===== src/rtl/baud_pkg.sv =====
// baud_pkg: shared rate table, defaults and increment calculation for baud_tick_gen
package baud_pkg;
  localparam int CLK_HZ_D = 50_000_000;
  localparam int OVERSAMPLE_D = 16;
  localparam int NUM_RATES_D = 4;
  localparam int ACC_W_D = 24;
  localparam int RATE [NUM_RATES_D] = '{9600, 19200, 57600, 115200};
  localparam int SEL_W = $clog2(NUM_RATES_D);
  localparam int OS_HALF = OVERSAMPLE_D / 2;
  function automatic longint inc_calc(longint rate, longint os, longint clk_hz, int acc_w);
    return (rate * os * (longint'(1) << acc_w) + clk_hz / 2) / clk_hz;
  endfunction
endpackage


===== src/rtl/baud_tick_gen_phase_acc.sv =====
// baud_tick_gen_phase_acc: fractional phase accumulator; carry marks each oversample instant
module baud_tick_gen_phase_acc #(
  parameter int ACC_W = 24
) (
  input  logic             clk_50,
  input  logic             RESET,
  input  logic             restart,
  input  logic             enable,
  input  logic [ACC_W-1:0] inc,
  output logic             carry
);
  logic [ACC_W-1:0] acc;
  logic [ACC_W:0] sum;
  assign sum = {1'b0, acc} + {1'b0, inc};
  assign carry = sum[ACC_W] & enable & ~restart;
  // restart zeroes the phase and drops any carry; disabled cycles hold it
  always_ff @(posedge clk_50 or posedge RESET)
    if (RESET) acc <= '0;
    else if (restart) acc <= '0;
    else if (enable) acc <= sum[ACC_W-1:0];
endmodule


===== src/rtl/baud_tick_gen.sv =====
// baud_tick_gen: multi-rate oversample/mid-bit/bit-boundary strobe generator
module baud_tick_gen
  import baud_pkg::*;
#(
  parameter int CLK_HZ     = CLK_HZ_D,
  parameter int OVERSAMPLE = OVERSAMPLE_D,
  parameter int NUM_RATES  = NUM_RATES_D,
  parameter int ACC_W      = ACC_W_D
) (
  input  logic                         clk_50,
  input  logic                         RESET,
  input  logic                         ENABLE,
  input  logic [$clog2(NUM_RATES)-1:0] RATE_SEL,
  input  logic                         RESYNC,
  output logic                         OS_TICK,
  output logic                         MID_TICK,
  output logic                         BAUD_TICK,
  output logic [$clog2(NUM_RATES)-1:0] RATE_IDX
);
  localparam int sel_w = $clog2(NUM_RATES);
  localparam int os_w = $clog2(OVERSAMPLE);
  localparam int os_half = OVERSAMPLE / 2;
  if ((OVERSAMPLE & (OVERSAMPLE - 1)) != 0 || OVERSAMPLE < 4 || OVERSAMPLE > 64) begin : g_bad_os
    $error("OVERSAMPLE must be a power of two in 4..64");
  end
  logic [ACC_W-1:0] inc_tab [NUM_RATES];
  for (genvar g = 0; g < NUM_RATES; g++) begin : g_inc
    localparam longint v = inc_calc(RATE[g], OVERSAMPLE, CLK_HZ, ACC_W);
    if (v == 0 || v >= (longint'(1) << ACC_W)) begin : g_bad_inc
      $error("rate increment out of range");
    end
    assign inc_tab[g] = ACC_W'(v);
  end
  logic [sel_w-1:0] rate_q, sel_c;
  logic [os_w-1:0] os_cnt, os_nxt;
  logic carry, restart;
  assign sel_c = RATE_SEL > sel_w'(NUM_RATES - 1) ? sel_w'(NUM_RATES - 1) : RATE_SEL;
  assign restart = RESYNC | (sel_c != rate_q);
  assign os_nxt = os_cnt + 1'b1;
  assign RATE_IDX = rate_q;
  baud_tick_gen_phase_acc #(.ACC_W(ACC_W)) u_phase_acc (
    .clk_50 (clk_50),
    .RESET  (RESET),
    .restart(restart),
    .enable (ENABLE),
    .inc    (inc_tab[rate_q]),
    .carry  (carry)
  );
  // rate register, oversample counter and strobes; carry is already gated by restart/enable
  always_ff @(posedge clk_50 or posedge RESET)
    if (RESET) begin
      rate_q <= '0;
      os_cnt <= '0;
      OS_TICK <= 1'b0;
      MID_TICK <= 1'b0;
      BAUD_TICK <= 1'b0;
    end else begin
      rate_q <= sel_c;
      OS_TICK <= carry;
      MID_TICK <= carry & (os_nxt == os_w'(os_half));
      BAUD_TICK <= carry & (os_nxt == '0);
      os_cnt <= restart ? '0 : carry ? os_nxt : os_cnt;
    end
endmodule


===== config.mk =====
export PLATFORM = asap7
export DESIGN_NAME = baud_tick_gen
export DESIGN_NICKNAME = d
export VERILOG_FILES = /design/src/rtl/baud_pkg.sv /design/src/rtl/baud_tick_gen_phase_acc.sv /design/src/rtl/baud_tick_gen.sv
export SDC_FILE = /design/constraint.sdc
export NUM_CORES = 1
export LEC_CHECK = 0
export ABC_AREA = 1
export BUFFER_PORTS_ARGS = -buffer_cell BUFx2_ASAP7_75t_R
export CAP_MARGIN = 20
export CORE_MARGIN = 1.5
export CORE_UTILIZATION = 57
export CORNER = BC
export CTS_CLUSTER_DIAMETER = 8
export DETAILED_ROUTE_END_ITERATION = 10
export PLACE_DENSITY = 0.79
export SETUP_SLACK_MARGIN = 40.0
export SYNTH_ARGS = -nofsm -noshare
export SYNTH_HDL_FRONTEND = slang
export SYNTH_SLANG_ARGS = --single-unit

===== constraint.sdc =====
# times in ps, capacitances in fF
create_clock -name clk_50 -period 253 [get_ports clk_50]
set_clock_uncertainty 5 [all_clocks]
set_input_delay 12.65 -clock clk_50 [delete_from_list [all_inputs] [get_ports clk_50]]
set_output_delay 12.65 -clock clk_50 [all_outputs]
set_load 5 [all_outputs]

===== asap7_excerpts/config.mk =====
# From asap7/config.mk (excerpt)
# The design's config.mk overrides what is set with ?=.
export DONT_USE_CELLS          = *x1p*_ASAP7* *xp*_ASAP7*
export DONT_USE_CELLS          += SDF* ICG*
export MIN_ROUTING_LAYER       ?= M2
export MIN_CLK_ROUTING_LAYER   ?= M4
export MAX_ROUTING_LAYER       ?= M7

===== asap7_excerpts/tech.lef =====
# From asap7/lef/asap7_tech_1x_201209.lef (excerpt)
LAYER M2
  TYPE ROUTING ;
  DIRECTION HORIZONTAL ;
  WIDTH 0.018 ;
  PITCH 0.045 0.036 ;
END M2
LAYER M3
  TYPE ROUTING ;
  DIRECTION VERTICAL ;
  PITCH 0.036 ;
  WIDTH 0.018 ;
END M3
LAYER M4
  TYPE ROUTING ;
  DIRECTION HORIZONTAL ;
  PITCH 0.048 ;
  WIDTH 0.024 ;
END M4
LAYER M5
  TYPE ROUTING ;
  DIRECTION VERTICAL ;
  PITCH 0.048 ;
  WIDTH 0.024 ;
END M5
LAYER M6
  TYPE ROUTING ;
  DIRECTION HORIZONTAL ;
  PITCH 0.064 ;
  WIDTH 0.032 ;
END M6
LAYER M7
  TYPE ROUTING ;
  DIRECTION VERTICAL ;
  PITCH 0.064 ;
  WIDTH 0.032 ;
  TYPE ROUTING ;
  DIRECTION VERTICAL ;
END M7
# From asap7/lef/asap7sc7p5t_28_R_1x_220121a.lef (excerpt)
SITE asap7sc7p5t
  CLASS CORE ;
  SIZE 0.054 BY 0.270 ;
END asap7sc7p5t

===== asap7_excerpts/setRC.tcl =====
# From asap7/setRC.tcl (excerpt)
# kohm/um and fF/um, for estimates until the routed wires are extracted.
set_layer_rc -layer M2 -resistance 4.62311E-02 -capacitance 1.84542E-01
set_layer_rc -layer M3 -resistance 3.63251E-02 -capacitance 1.53955E-01
set_layer_rc -layer M4 -resistance 2.03083E-02 -capacitance 1.89434E-01
set_layer_rc -layer M5 -resistance 1.93005E-02 -capacitance 1.71593E-01
set_layer_rc -layer M6 -resistance 1.18619E-02 -capacitance 1.76146E-01
set_layer_rc -layer M7 -resistance 1.25311E-02 -capacitance 1.47030E-01
set_wire_rc -signal -resistance 3.23151E-02 -capacitance 1.73323E-01
set_wire_rc -clock -resistance 5.13971E-02 -capacitance 1.44549E-01

===== asap7_excerpts/cells.lib =====
/* Excerpt of the cell library that the flow read, with its values unchanged. It holds, for a
   selection of cell families, the type with the most total area after synthesis (run 1). It also
   covers part of the worst setup path after synthesis (run 1). Delay tables are given for some arcs
   of that path. Units and nominal conditions, the same in each file, are given once. Everything
   else is left out. */
/* asap7/lib/NLDM/asap7sc7p5t_INVBUF_RVT_FF_nldm_220122.lib.gz */
library (asap7sc7p5t_INVBUF_RVT_FF_nldm_211120) {
  delay_model : table_lookup;
  capacitive_load_unit (1,ff);
  leakage_power_unit : "1pW";
  time_unit : "1ps";
  voltage_unit : "1V";
  input_threshold_pct_fall : 50;
  input_threshold_pct_rise : 50;
  nom_temperature : 0;
  nom_voltage : 0.77;
  output_threshold_pct_fall : 50;
  output_threshold_pct_rise : 50;
  slew_lower_threshold_pct_fall : 10;
  slew_lower_threshold_pct_rise : 10;
  slew_upper_threshold_pct_fall : 90;
  slew_upper_threshold_pct_rise : 90;
  operating_conditions (PVT_0P77V_0C) {
    process : 1;
    temperature : 0;
    voltage : 0.77;
  }
  lu_table_template (delay_template_7x7_x1) {
    variable_1 : input_net_transition;
    variable_2 : total_output_net_capacitance;
  }
  cell (BUFx12f_ASAP7_75t_R) {
    area : 0.26244;
    pin (Y) {
      direction : output;
      function : "A";
      timing () {
        related_pin : "A";
        timing_sense : positive_unate;
        timing_type : combinational;
        cell_fall (delay_template_7x7_x1) {
          index_1 ("5, 10, 20, 40, 80, 160, 320");
          index_2 ("5.76, 11.52, 23.04, 46.08, 92.16, 184.32, 368.64");
          values ( \
            "12.252, 13.9989, 16.9135, 22.1278, 31.9075, 51.2091, 89.6831", \
            "13.8548, 15.603, 18.5397, 23.7199, 33.5404, 52.8436, 91.3182", \
            "16.8647, 18.6264, 21.5805, 26.7748, 36.5894, 55.8234, 94.3049", \
            "21.2243, 23.0763, 26.1282, 31.413, 41.3017, 60.529, 99.0054", \
            "27.3667, 29.3252, 32.5475, 37.9913, 47.9343, 67.343, 105.668", \
            "35.987, 38.1467, 41.6004, 47.2449, 57.2506, 76.5994, 115.15", \
            "48.4865, 50.9096, 54.6943, 60.816, 71.0482, 90.4158, 128.824" \
          );
        }
      }
    }
    pin (A) {
      direction : input;
      capacitance : 2.60175;
    }
  }
}
/* asap7/lib/NLDM/asap7sc7p5t_OA_RVT_FF_nldm_211120.lib.gz */
library (asap7sc7p5t_OA_RVT_FF_nldm_211120) {
  cell (OAI21x1_ASAP7_75t_R) {
    area : 0.11664;
    leakage_power () {
      value : 91.5746;
    }
    pin (Y) {
      direction : output;
      function : "(!A1 * !A2) + (!B)";
    }
    pin (A1) {
      direction : input;
      capacitance : 1.23921;
    }
    pin (A2) {
      direction : input;
      capacitance : 1.07892;
    }
    pin (B) {
      direction : input;
      capacitance : 1.37889;
    }
  }
}
/* asap7/lib/NLDM/asap7sc7p5t_SIMPLE_RVT_FF_nldm_211120.lib.gz */
library (asap7sc7p5t_SIMPLE_RVT_FF_nldm_250407) {
  lu_table_template (delay_template_7x7) {
    variable_1 : input_net_transition;
    variable_2 : total_output_net_capacitance;
  }
  cell (NOR2x1_ASAP7_75t_R) {
    area : 0.08748;
    cell_leakage_power : 45.8729;
    leakage_power () {
      value : 45.8729;
    }
    pin (Y) {
      direction : output;
      function : "(!A * !B)";
      timing () {
        related_pin : "B";
        timing_sense : negative_unate;
        timing_type : combinational;
        cell_fall (delay_template_7x7) {
          index_1 ("5, 10, 20, 40, 80, 160, 320");
          index_2 ("0.72, 1.44, 2.88, 5.76, 11.52, 23.04, 46.08");
          values ( \
            "5.76459, 7.58798, 11.061, 17.8188, 31.1867, 57.8425, 111.108", \
            "7.09374, 9.07232, 12.5792, 19.3799, 32.7821, 59.4597, 112.744", \
            "8.81029, 11.4265, 15.6103, 22.5113, 35.9617, 62.696, 115.993", \
            "11.1162, 14.5169, 20.0074, 28.5541, 42.3803, 69.1332, 122.453", \
            "14.1667, 18.6409, 25.8586, 37.1815, 54.4579, 82.1005, 135.469", \
            "18.2503, 24.149, 33.5791, 48.4299, 71.3225, 106.142, 161.47", \
            "23.5388, 31.4111, 43.8414, 63.4648, 93.5587, 139.744, 209.659" \
          );
        }
      }
    }
    pin (A) {
      direction : input;
      capacitance : 1.08944;
    }
    pin (B) {
      direction : input;
      capacitance : 1.10419;
    }
  }
  cell (XOR2x2_ASAP7_75t_R) {
    area : 0.16038;
    cell_leakage_power : 157.72;
    leakage_power () {
      value : 157.72;
    }
    pin (Y) {
      direction : output;
      function : "(A * !B) + (!A * B)";
    }
    pin (A) {
      direction : input;
      capacitance : 0.995826;
    }
    pin (B) {
      direction : input;
      capacitance : 1.08174;
    }
  }
}
/* asap7/lib/NLDM/asap7sc7p5t_SEQ_RVT_FF_nldm_220123.lib */
library (asap7sc7p5t_SEQ_RVT_FF_nldm_220123) {
  cell (DFFASRHQNx1_ASAP7_75t_R) {
    area : 0.37908;
    leakage_power () {
      value : 190.671;
    }
    pin (QN) {
      direction : output;
      function : "IQN";
    }
    pin (CLK) {
      direction : input;
      capacitance : 0.503152;
    }
    pin (D) {
      direction : input;
      capacitance : 0.623429;
    }
    pin (RESETN) {
      direction : input;
      capacitance : 0.802909;
    }
    pin (SETN) {
      direction : input;
      capacitance : 1.16446;
    }
    ff (IQN,IQNN) {
      clear : "!SETN";
      clocked_on : "CLK";
      next_state : "!D";
      preset : "!RESETN";
    }
  }
}

# Cells and area after synthesis (run 1), for the excerpt's cell types
[synth_cells_by_type]
columns = ["cell", "n", "area_um2"]
rows = [
  ["DFFASRHQNx1", 33, 12.510],
  ["NOR2x1", 57, 4.986],
  ["OAI21x1", 38, 4.432],
  ["XOR2x2", 23, 3.689],
  ["BUFx12f", 1, 0.262],
  ["types not in the excerpt (26)", 223, 20.048],
  ["total", 375, 45.927],
]

# Slew, load and delay along the worst setup path after synthesis (run 1)
# Ideal clock, no wire load.
[synth_path_start]
path_type = "reg2reg"
launch_clock_arrival_ps = 0.0
[synth_arcs]
columns = ["cell", "pins", "edge_in_out", "in_slew_ps", "fanout", "load_cap_fF", "arc_delay_ps"]
rows = [
  ["DFFASRHQNx1", "CLK to QN", "rise to fall", 0.0, 2, 3.92, 48.7],
  ["BUFx12f", "A to Y", "fall to fall", 31.8, 10, 12.12, 21.4],
  ["XOR2x2", "A to Y", "fall to rise", 10.4, 8, 8.01, 35.3],
  ["XOR2x1", "A to Y", "rise to rise", 28.0, 3, 3.24, 24.9],
  ["NOR2x1", "B to Y", "rise to fall", 27.1, 2, 3.31, 18.3],
  ["NAND2x2", "B to Y", "fall to rise", 22.3, 2, 2.34, 12.4],
  ["NOR2x1", "B to Y", "rise to fall", 13.8, 1, 1.05, 8.8],
  ["NAND2x1", "A to Y", "fall to rise", 11.4, 2, 2.17, 13.9],
  ["AOI21x1", "A2 to Y", "rise to fall", 18.7, 2, 2.16, 11.4],
  ["OAI21x1", "A2 to Y", "fall to rise", 17.0, 5, 5.90, 23.8],
  ["NOR2x1", "B to Y", "rise to fall", 40.3, 1, 1.24, 13.6],
  ["AOI21x1", "B to Y", "fall to rise", 15.6, 1, 0.62, 10.1],
]
[synth_capture]
arrival_time_ps = 242.5
t_required_ps = 232.8
slack_ps = -9.7

==> results of run 1 <==
per-layer routing:
layer  wire (um)  vias to the layer above  share of wire, %  global-route usage, %
M1             -                     1394                 -                      -
M2           317                     1926                35                   17.6
M3           485                      211                53                   17.0
M4           104                       13                11                   1.76
M5             9                        0              0.98                   1.19
M6             0                        0                 0                      0
M7             0                        -                 0                      0
where the power goes:
group | switching, uW | internal, uW
logic | 122 | 108
registers | 5.80 | 119
clock network | 81.1 | 35.2
total | 209 | 262
registers in the layout, indices dropped and copies added, names as in the netlist:
signal,cells
u_phase_acc.acc,24
os_cnt,4
RATE_IDX,2
BAUD_TICK,1
MID_TICK,1
OS_TICK,1
final cells by class:
type,count,area (um2)
clock buffers,5,0.365
clock inverters,3,0.262
fillers,376,19.3
inverters,66,2.99
multi-input cells,266,30.3
flip-flops and latches,33,12.5
well taps,64,1.87
tie cells,33,1.44
repair buffers,92,8.41
through the flow:
step	utilization, %	std cells	setup TNS [ps]	instance area [um2]	setup WS [ps]
after floorplan	-	407	-28.7	47.4	-9.69
after global placement	70.1	528	-152	54.3	-12.4
after detailed placement	70.1	528	-216	54.3	-16.0
after CTS	73.9	556	-164	57.2	-13.6
after global routing	75.1	562	-368	58.2	-24.4
final	75.1	562	-206	58.2	-17.5
final timing paths:
check / from / to / cells after the start
min: RESYNC / u_phase_acc.acc[0]$_DFFE_PP0P_ / 5
max: RATE_IDX[0]$_DFF_PP0_ / u_phase_acc.acc[20]$_DFFE_PP0P_ / 11
max in group asynchronous: RESET / u_phase_acc.acc[15]$_DFFE_PP0P_ / 5
min reg2reg: u_phase_acc.acc[18]$_DFFE_PP0P_ / u_phase_acc.acc[18]$_DFFE_PP0P_ / 1
max reg2reg: RATE_IDX[0]$_DFF_PP0_ / u_phase_acc.acc[20]$_DFFE_PP0P_ / 11
min in group asynchronous: RESET / u_phase_acc.acc[2]$_DFFE_PP0P_ / 4
cell usage in the layout, fill, tap and decap left out, types with 5 or more instances in the layout:
master and count:
BUFx3 64, INVx1 60, NOR2x1 51, OAI21x1 38, DFFASRHQNx1 33, TIEHIx1 33
AOI21x1 29, NAND2x1 27, BUFx2 24, XOR2x2 23, AND2x2 14, AND3x1 10
AO21x1 9, NOR2x2 8, XNOR2x2 8, OAI22x1 8, BUFx6f 8, MAJx2 7
NAND2x2 6, INVx2 5, AO22x2 5
what timing repair did:
item | in CTS | in global routing
hold buffers | 9 | 0
setup endpoints to repair | 30 | 28
setup buffers | 11 | 6
resized for setup | 13 | 10
hold endpoints to repair | 19 | 0
gates cloned | 0 | 0
pin swaps | 38 | 39
logic make-up (layout without fill, tap and decap cells):
| group | after synthesis | in the layout | share of synthesized area [%] |
|---|---|---|---|
| AND/OR/NAND/NOR | 129 | 129 | 25.9 |
| AO/OA/AOI/OAI | 97 | 97 | 24.7 |
| buffers and inverters | 75 | 166 | 8.41 |
| flip-flops | 33 | 33 | 27.2 |
| XOR/XNOR | 32 | 32 | 11.2 |
| adder cells (fa/ha/maj) | 8 | 8 | 2.44 |
| other | 1 | 33 | 0.0952 |
worst max-delay path, delay by kind of cell (launching register included):
family	cells	cell delay [ps]
buf+inv	2	34
simple gates	3	38
flops	1	54
compound gates	4	53
xor+xnor	2	70
==> impl_metrics.json, run 1 <==
{
  "drive_above_1_share_pct": 37.8,
  "rsz0062_at_grt": "yes",
  "netlist_instances": 375,
  "hpwl_um": 743,
  "routed_wl_um": 916,
  "synth_most_common_cell": "INVx1",
  "fin_hold_ws_ps": 1.60,
  "synth_top_area_share_pct": 27.2,
  "drtIter0Drc": 80,
  "timing.final.max_slew_violations": 0,
  "relSlewSlack_pct": 68.7,
  "cts_max_level": 2,
  "die_x_um": 12.0,
  "synth.avg_cell_area_um2": 0.122,
  "numCtsBuffers": 5,
  "fin_nets": 504,
  "row_count": 32,
  "critPathMaxStageDelay_ps": 54,
  "die_h_um": 12.0,
  "io_buffers": 10,
  "grt_use_total_pct": 7.82,
  "io_pins": 11,
  "final.period_utilization_pct": 107,
  "wl_per_cell_um": 1.63,
  "cts_root_buf": "BUFx2",
  "violations": "setup timing",
  "cap_violations": 0,
  "synthTopCellsByCount": "63 x INVx1, 57 x NOR2x1, 38 x OAI21x1, 33 x DFFASRHQNx1, 30 x NAND2x1",
  "core_um2": 77.4,
  "start_util_pct": 59.3,
  "finalSetupViolations": 23,
  "cts_sinks": 33,
  "critPathLaunchType": "flip-flop",
  "cp-end-kind": "flip-flop",
  "area_growth_pct": 26.7,
  "p_leak_uw": 0.0363,
  "ant_nets": 0,
  "power_density_mw_per_mm2": 8090,
  "clk_path_buf_depth": 2,
  "grt_overflow": 0,
  "fmax_mhz": 3700,
  "crit_chain": "BUFx3 -> XOR2x2 -> XOR2x2 -> NAND2x2 -> OAI21x1 -> AOI21x1 -> AOI21x1 -> BUFx3 -> OAI21x1 -> AND2x2 -> NOR2x1",
  "vias": 3544,
  "die_area_um2": 143,
  "path_class": "reg2reg",
  "drc": 0,
  "grt_pass1_vias": 3320,
  "viasPerCell": 6.31,
  "async_flop_share_pct": 100,
  "grt_pass1_wl_um": 1510,
  "yosys-top-cells-area": "DFFASRHQNx1 27%, NOR2x1 11%, OAI21x1 9.7%",
  "crit_arrival_ps": 293,
  "yosys_warnings": 1,
  "power.total_uw": 471,
  "hold_class": "in2reg",
  "status": "finished, violations left",
  "synth_area_um2": 45.9,
  "synth_ff_type": "DFFASRHQNx1",
  "setup_slack_ps": -17.5,
  "worstPathMaxFanout": 7,
  "synth_area_leader_cell": "DFFASRHQNx1",
  "drtPass1Iterations": 3,
  "n_antenna_cell": 0,
  "synth-seq-cells": 33,
  "path_clk_slew_ps": 29,
  "grt_start_max_net_pins": 20,
  "synth_cell_types": 31,
  "clk_latency_ps": 40,
  "cp.required_ps": 275,
  "place_congestion": 0.598,
  "critPathSlowestCell": "DFFASRHQNx1",
  "cts_tree": "done",
  "irDropWorstVdd_uv": 3120,
  "hold_viol_final": 0,
  "min_period_ps": 271,
  "reg2reg_setup_slack_ps": -18,
  "worst_pin_slew_ps": 100,
  "yosysSeqAreaShare_pct": 27.2
}
(Power assumes the default switching activity.)
==> inputs of run 2 (changes only) <==
Settings changed: ABC_AREA 1 to unset.
==> impl_metrics.json, run 2 <==
{
  "top_register": "u_phase_acc.acc",
  "power_density_mw_per_mm2": 7240,
  "hpwl_um": 784,
  "row_count": 34,
  "hold_viol_final": 0,
  "wl_per_cell_um": 1.94,
  "grt_overflow": 0,
  "crit_buf_inv": 2,
  "fmax_mhz": 3320,
  "critPathLaunchType": "flip-flop",
  "worstPathMaxFanout": 4,
  "timing.rr.end": "u_phase_acc.acc[17]$_DFFE_PP0P_",
  "ant_nets": 0,
  "start_util_pct": 59.3,
  "synthAdderAreaFrac_pct": 0.649,
  "path_common_cell": "AO21x1",
  "fin_nets": 556,
  "die_area_um2": 157,
  "synth_cell_types": 45,
  "power_frac_clock_pct": 27.5,
  "routed_wl_um": 1200,
  "clk_path_buf_depth": 2,
  "combPwrFrac_pct": 46.3,
  "yosysSeqAreaShare_pct": 24.2,
  "area_growth_pct": 25.4,
  "viasPerCell": 7.34,
  "drtPass1Iterations": 4,
  "worst_pin_slew_ps": 101,
  "setup_tns_ps": -858,
  "synth-seq-cells": 33,
  "cts_max_level": 2,
  "reg2reg_from": "RATE_IDX[1]$_DFF_PP0_",
  "place_congestion": 0.575,
  "hold_class": "in2reg",
  "io_buffers": 10,
  "synth_top_area_share_pct": 24.2,
  "final_cell_mix": "89 x BUFx3, 44 x AO21x1, 33 x DFFASRHQNx1, 33 x TIEHIx1, 33 x AND3x1",
  "largest_reg_flops": 24,
  "p_leak_uw": 0.0461,
  "reg2reg_setup_slack_ps": -48,
  "violations": "setup timing",
  "path_clk_slew_ps": 26,
  "cts_tree": "done",
  "final_common_cell": "BUFx3",
  "seqPwrFrac_pct": 26.1,
  "min_period_ps": 301,
  "netlist_instances": 424,
  "async_flop_share_pct": 100,
  "synthXorXnorAreaFrac_pct": 9.93,
  "grt_use_total_pct": 8.71,
  "timing.final.max_slew_violations": 0,
  "critPathSlowestCell": "DFFASRHQNx1",
  "crit_arrival_ps": 325,
  "numCtsBuffers": 5,
  "crit_family": "compound AO/OA/AOI/OAI gates",
  "cp-end-kind": "flip-flop",
  "synth_ff_type": "DFFASRHQNx1",
  "synth_area_um2": 51.7,
  "startpoint": "RATE_IDX[1]$_DFF_PP0_",
  "drtIter0Drc": 85,
  "crit_chain": "BUFx3 -> OA21x2 -> FAx1 -> INVx1 -> OR3x1 -> AO21x1 -> AO21x1 -> OAI21x1 -> AO21x1 -> AO221x1 -> AND4x1 -> OR2x2",
  "switchingPower_uw": 187,
  "cp.required_ps": 277,
  "ff2ff_path_depth": 12,
  "irDropWorstVdd_uv": 3710,
  "rsz0062_at_grt": "yes",
  "synth.avg_cell_area_um2": 0.122,
  "grt_start_max_net_pins": 30,
  "cts_root_buf": "BUFx2",
  "status": "finished, violations left",
  "yosys.area_share.simple_pct": 24.9,
  "crit_end": "u_phase_acc.acc[17]$_DFFE_PP0P_",
  "cts_sinks": 33,
  "setup_slack_ps": -48.1,
  "yosys-top-cells-area": "DFFASRHQNx1 24%, XNOR2x2 7.8%, AO21x1 7.6%",
  "die_x_um": 12.5,
  "synth-compound-area-share_pct": 30.0,
  "grt_pass1_wl_um": 1820,
  "power.total_uw": 469,
  "n_antenna_cell": 0,
  "finalSetupViolations": 26,
  "cap_violations": 0,
  "clk_latency_ps": 41,
  "core_um2": 87.2,
  "grt_pass1_vias": 4080,
  "fillers": 402,
  "synthTopCellsByCount": "45 x AO21x1, 34 x AND3x1, 33 x DFFASRHQNx1, 30 x INVx1, 30 x OA21x2",
  "die_h_um": 12.5,
  "pre_cts_ws_ps": -42.9,
  "io_pins": 11,
  "drc": 0,
  "final.period_utilization_pct": 119,
  "intPower_uw": 283,
  "relSlewSlack_pct": 68.5,
  "synth_area_leader_cell": "DFFASRHQNx1",
  "critical_path_depth": 12,
  "yosys_warnings": 1,
  "critPathMaxStageDelay_ps": 53,
  "drive_above_1_share_pct": 47.1,
  "path_class": "reg2reg",
  "synth_comb_area_leader": "compound AO/OA/AOI/OAI gates",
  "synth_most_common_cell": "AO21x1",
  "vias": 4538,
  "netSwitchingFraction_pct": 39.8
}
run 2: changes by cell type in the layout (fill, tap and decap cells not counted), moves of 26 or more:
cell     previous run  this run
AO21x1              9        44
INVx1              60        30
NOR2x1             51         8
OA21x2              4        30
OAI21x1            38        12
run 2: cell families after synthesis:
| kind of cell | after synthesis |
|---|---|
| compound gates | 142 |
| fa+ha+maj | 2 |
| buf+inv | 75 |
| flops | 33 |
| simple gates | 139 |
| other cells | 1 |
| xor+xnor | 32 |
run 2: worst min path at each step:
stage | from | to | slack [ps] | cells after the start
final | RATE_SEL[1] | RATE_IDX[1]$_DFF_PP0_ | 2 | 4
after global routing | RATE_SEL[1] | RATE_IDX[1]$_DFF_PP0_ | 1 | 4
after CTS | RATE_SEL[1] | RATE_IDX[1]$_DFF_PP0_ | 2 | 4
after detailed placement | RATE_SEL[1] | RATE_IDX[1]$_DFF_PP0_ | 11 | 1
after global placement | RATE_SEL[0] | RATE_IDX[0]$_DFF_PP0_ | 11 | 1
after floorplan | RATE_SEL[0] | RATE_IDX[0]$_DFF_PP0_ | -2 | 0
run 2: repair_timing:
action / in CTS / in global routing
gates cloned: 0 / 2
setup buffers: 9 / 9
hold buffers: 8 / 0
pin swaps: 18 / 16
endpoints found under the setup margin: 31 / 31
endpoints found under the hold margin: 16 / 0
resized for setup: 9 / 22
run 2: power by group through the flow:
stage	combinational (uW)	sequential, uW	clock [uW]
after CTS	203	122	128
final	217	123	129
after global routing	224	123	133
after floorplan	163	125	0
after global placement	192	126	0
after detailed placement	194	126	0
run 2: worst reg2reg max path, delay by kind of cell, from the launching register on:
kind	cells	stage delay [ps]
flip-flops	1	53
AND/OR/NAND/NOR	3	64
AO/OA/AOI/OAI	6	113
adder cells (fa/ha/maj)	1	17
buffers and inverters	2	38
run 2: layout make-up:
type / count / area [um2] / area share [%]
timing repair buffer: 129 / 12.6 / 19.4
inverter: 32 / 1.53 / 2.36
tie: 33 / 1.44 / 2.23
tap: 68 / 1.98 / 3.06
clock buffer: 6 / 0.539 / 0.832
clock inverter: 2 / 0.160 / 0.247
multi-input combinational: 315 / 34.1 / 52.6
sequential: 33 / 12.5 / 19.3
run 2: metal layers:
| metal | track usage (%) | part of all wire [%] | wire, um | vias up |
|---|---|---|---|---|
| M1 | - | - | - | 1711 |
| M2 | 20.2 | 34 | 405 | 2488 |
| M3 | 19.0 | 54 | 650 | 320 |
| M4 | 1.37 | 10 | 125 | 19 |
| M5 | 1.25 | 1.6 | 19 | 0 |
| M6 | 0 | 0 | 0 | 0 |
| M7 | 0 | 0 | 0 | - |
run 2: through the flow:
| step | std cells | hold slack, ps | area (um2) | utilization [%] |
|---|---|---|---|---|
| global route | 618 | 1.04 | 64.8 | 74.3 |
| detailed placement | 582 | 10.7 | 60.5 | 69.3 |
| global placement | 582 | 10.7 | 60.5 | 69.3 |
| finish | 618 | 2.44 | 64.8 | 74.3 |
| floorplan | 456 | -2.32 | 54.0 | - |
| CTS | 607 | 1.58 | 62.9 | 72.1 |
==> inputs of run 3 (changes only) <==
Settings changed: CAP_MARGIN 20 to unset, RECOVER_POWER set to 100, SLEW_MARGIN set to 5.
==> impl_metrics.json, run 3 (synthesis results as in run 2) <==
{
  "relSlewSlack_pct": 68.7,
  "crit_buf_inv": 2,
  "rsz0062_at_grt": "yes",
  "die_x_um": 12.5,
  "min_period_ps": 301,
  "crit_arrival_ps": 325,
  "worstPathMaxFanout": 4,
  "grt_pass1_wl_um": 1820,
  "row_count": 34,
  "cp-end-kind": "flip-flop",
  "drtIter0Drc": 85,
  "wl_per_cell_um": 1.94,
  "drtPass1Iterations": 4,
  "io_pins": 11,
  "die_h_um": 12.5,
  "crit_family": "compound AO/OA/AOI/OAI gates",
  "start_util_pct": 59.3,
  "status": "finished, violations left",
  "critPathSlowestCell": "DFFASRHQNx1",
  "grt_use_total_pct": 8.71,
  "timing.final.max_slew_violations": 0,
  "irDropWorstVdd_uv": 3710,
  "vias": 4535,
  "drive_above_1_share_pct": 47.1,
  "violations": "setup timing",
  "grt_pass1_vias": 4080,
  "finish.instance_area_um2": 64.8,
  "power_density_mw_per_mm2": 7240,
  "final_cell_mix": "88 x BUFx3, 44 x AO21x1, 33 x DFFASRHQNx1, 33 x TIEHIx1, 33 x AND3x1",
  "die_area_um2": 157,
  "fin_hold_ws_ps": 2.44,
  "n_antenna_cell": 0,
  "largest_reg_flops": 24,
  "placed_area_um2": 60.5,
  "routed_wl_um": 1200,
  "path_class": "reg2reg",
  "drc": 0,
  "final_common_cell": "BUFx3",
  "worst_pin_slew_ps": 100,
  "finalSetupViolations": 26,
  "io_buffers": 10,
  "viasPerCell": 7.34,
  "ant_nets": 0,
  "clk_path_buf_depth": 2,
  "fin_nets": 556,
  "area_growth_pct": 25.4,
  "hpwl_um": 784,
  "setup_slack_ps": -48.1,
  "cts_max_level": 2,
  "numCtsBuffers": 5,
  "core_um2": 87.2,
  "hold_class": "in2reg",
  "cts_tree": "done",
  "clk_latency_ps": 41,
  "pre_cts_ws_ps": -42.9,
  "hold_viol_final": 0,
  "cp.required_ps": 277,
  "fmax_mhz": 3320,
  "path_common_cell": "AO21x1",
  "grt_overflow": 0,
  "critPathMaxStageDelay_ps": 53,
  "path_clk_slew_ps": 26,
  "cts_root_buf": "BUFx2",
  "crit_chain": "BUFx3 -> OA21x2 -> FAx1 -> INVx1 -> OR3x1 -> AO21x1 -> AO21x1 -> OAI21x1 -> AO21x1 -> AO221x1 -> AND4x1 -> OR2x2",
  "p_leak_uw": 0.0461,
  "cap_violations": 0,
  "top_register": "u_phase_acc.acc",
  "final.period_utilization_pct": 119,
  "place_congestion": 0.575,
  "cts_sinks": 33,
  "grt_start_max_net_pins": 30,
  "critPathLaunchType": "flip-flop"
}
## run 3: path summary, 6_finish.rpt
path | slack [ps] | cells past startpoint | from | end
worst max-delay path | -48 | 12 | RATE_IDX[1]$_DFF_PP0_ | u_phase_acc.acc[17]$_DFFE_PP0P_
worst min-delay path | 2 | 4 | RATE_SEL[1] | RATE_IDX[1]$_DFF_PP0_
worst max register to register | -48 | 12 | RATE_IDX[1]$_DFF_PP0_ | u_phase_acc.acc[17]$_DFFE_PP0P_
worst min register to register | 47 | 2 | u_phase_acc.acc[23]$_DFFE_PP0P_ | u_phase_acc.acc[23]$_DFFE_PP0P_
max in group asynchronous | 161 | 5 | RESET | u_phase_acc.acc[14]$_DFFE_PP0P_
min in group asynchronous | 10 | 4 | RESET | u_phase_acc.acc[1]$_DFFE_PP0P_
## run 3: metrics by stage
step / cells / TNS [ps] / util, % / power, uW
floorplan: 456 / -471 / - / 289
global placement: 582 / -581 / 69.3 / 318
detailed placement: 582 / -654 / 69.3 / 320
CTS: 607 / -674 / 72.1 / 453
global route: 618 / -991 / 74.3 / 480
finish: 618 / -858 / 74.3 / 469
## run 3: where the power goes
part	total [uW]	internal [uW]	leakage (uW)	switching, uW
Combinational	217	115	0.0422	102
Sequential	123	118	0.00335	4.89
Clock	129	49.4	0.000484	79.8
## run 3: cell type report
cell class / count / area (um2)
inverters: 32 / 1.53
tie cells: 33 / 1.44
multi-input cells: 315 / 34.1
repair buffers: 129 / 12.6
flip-flops and latches: 33 / 12.5
clock buffers: 6 / 0.539
fillers: 403 / 22.4
well taps: 68 / 1.98
clock inverters: 2 / 0.160
## run 3: tightest hold or removal path: stages
cell and delay [ps]:
BUFx2 10, BUFx2 12, BUFx2 13, BUFx2 13
## run 3: timing repair
item / 4_1_cts / 5_1_grt
gates resized for setup: 9 / 22
gates cloned: 0 / 2
pin swaps: 18 / 16
hold buffers: 8 / 0
endpoints found under the hold margin: 16 / 0
setup endpoints to repair: 31 / 31
setup buffers: 9 / 9
## run 3: per-layer routing
layer | vias to the layer above | track usage, % | routed length (um)
M1 | 1711 | - | -
M2 | 2481 | 20.2 | 406
M3 | 324 | 19.0 | 650
M4 | 19 | 1.37 | 125
M5 | 0 | 1.25 | 19
M6 | 0 | 0 | 0
M7 | - | 0 | 0
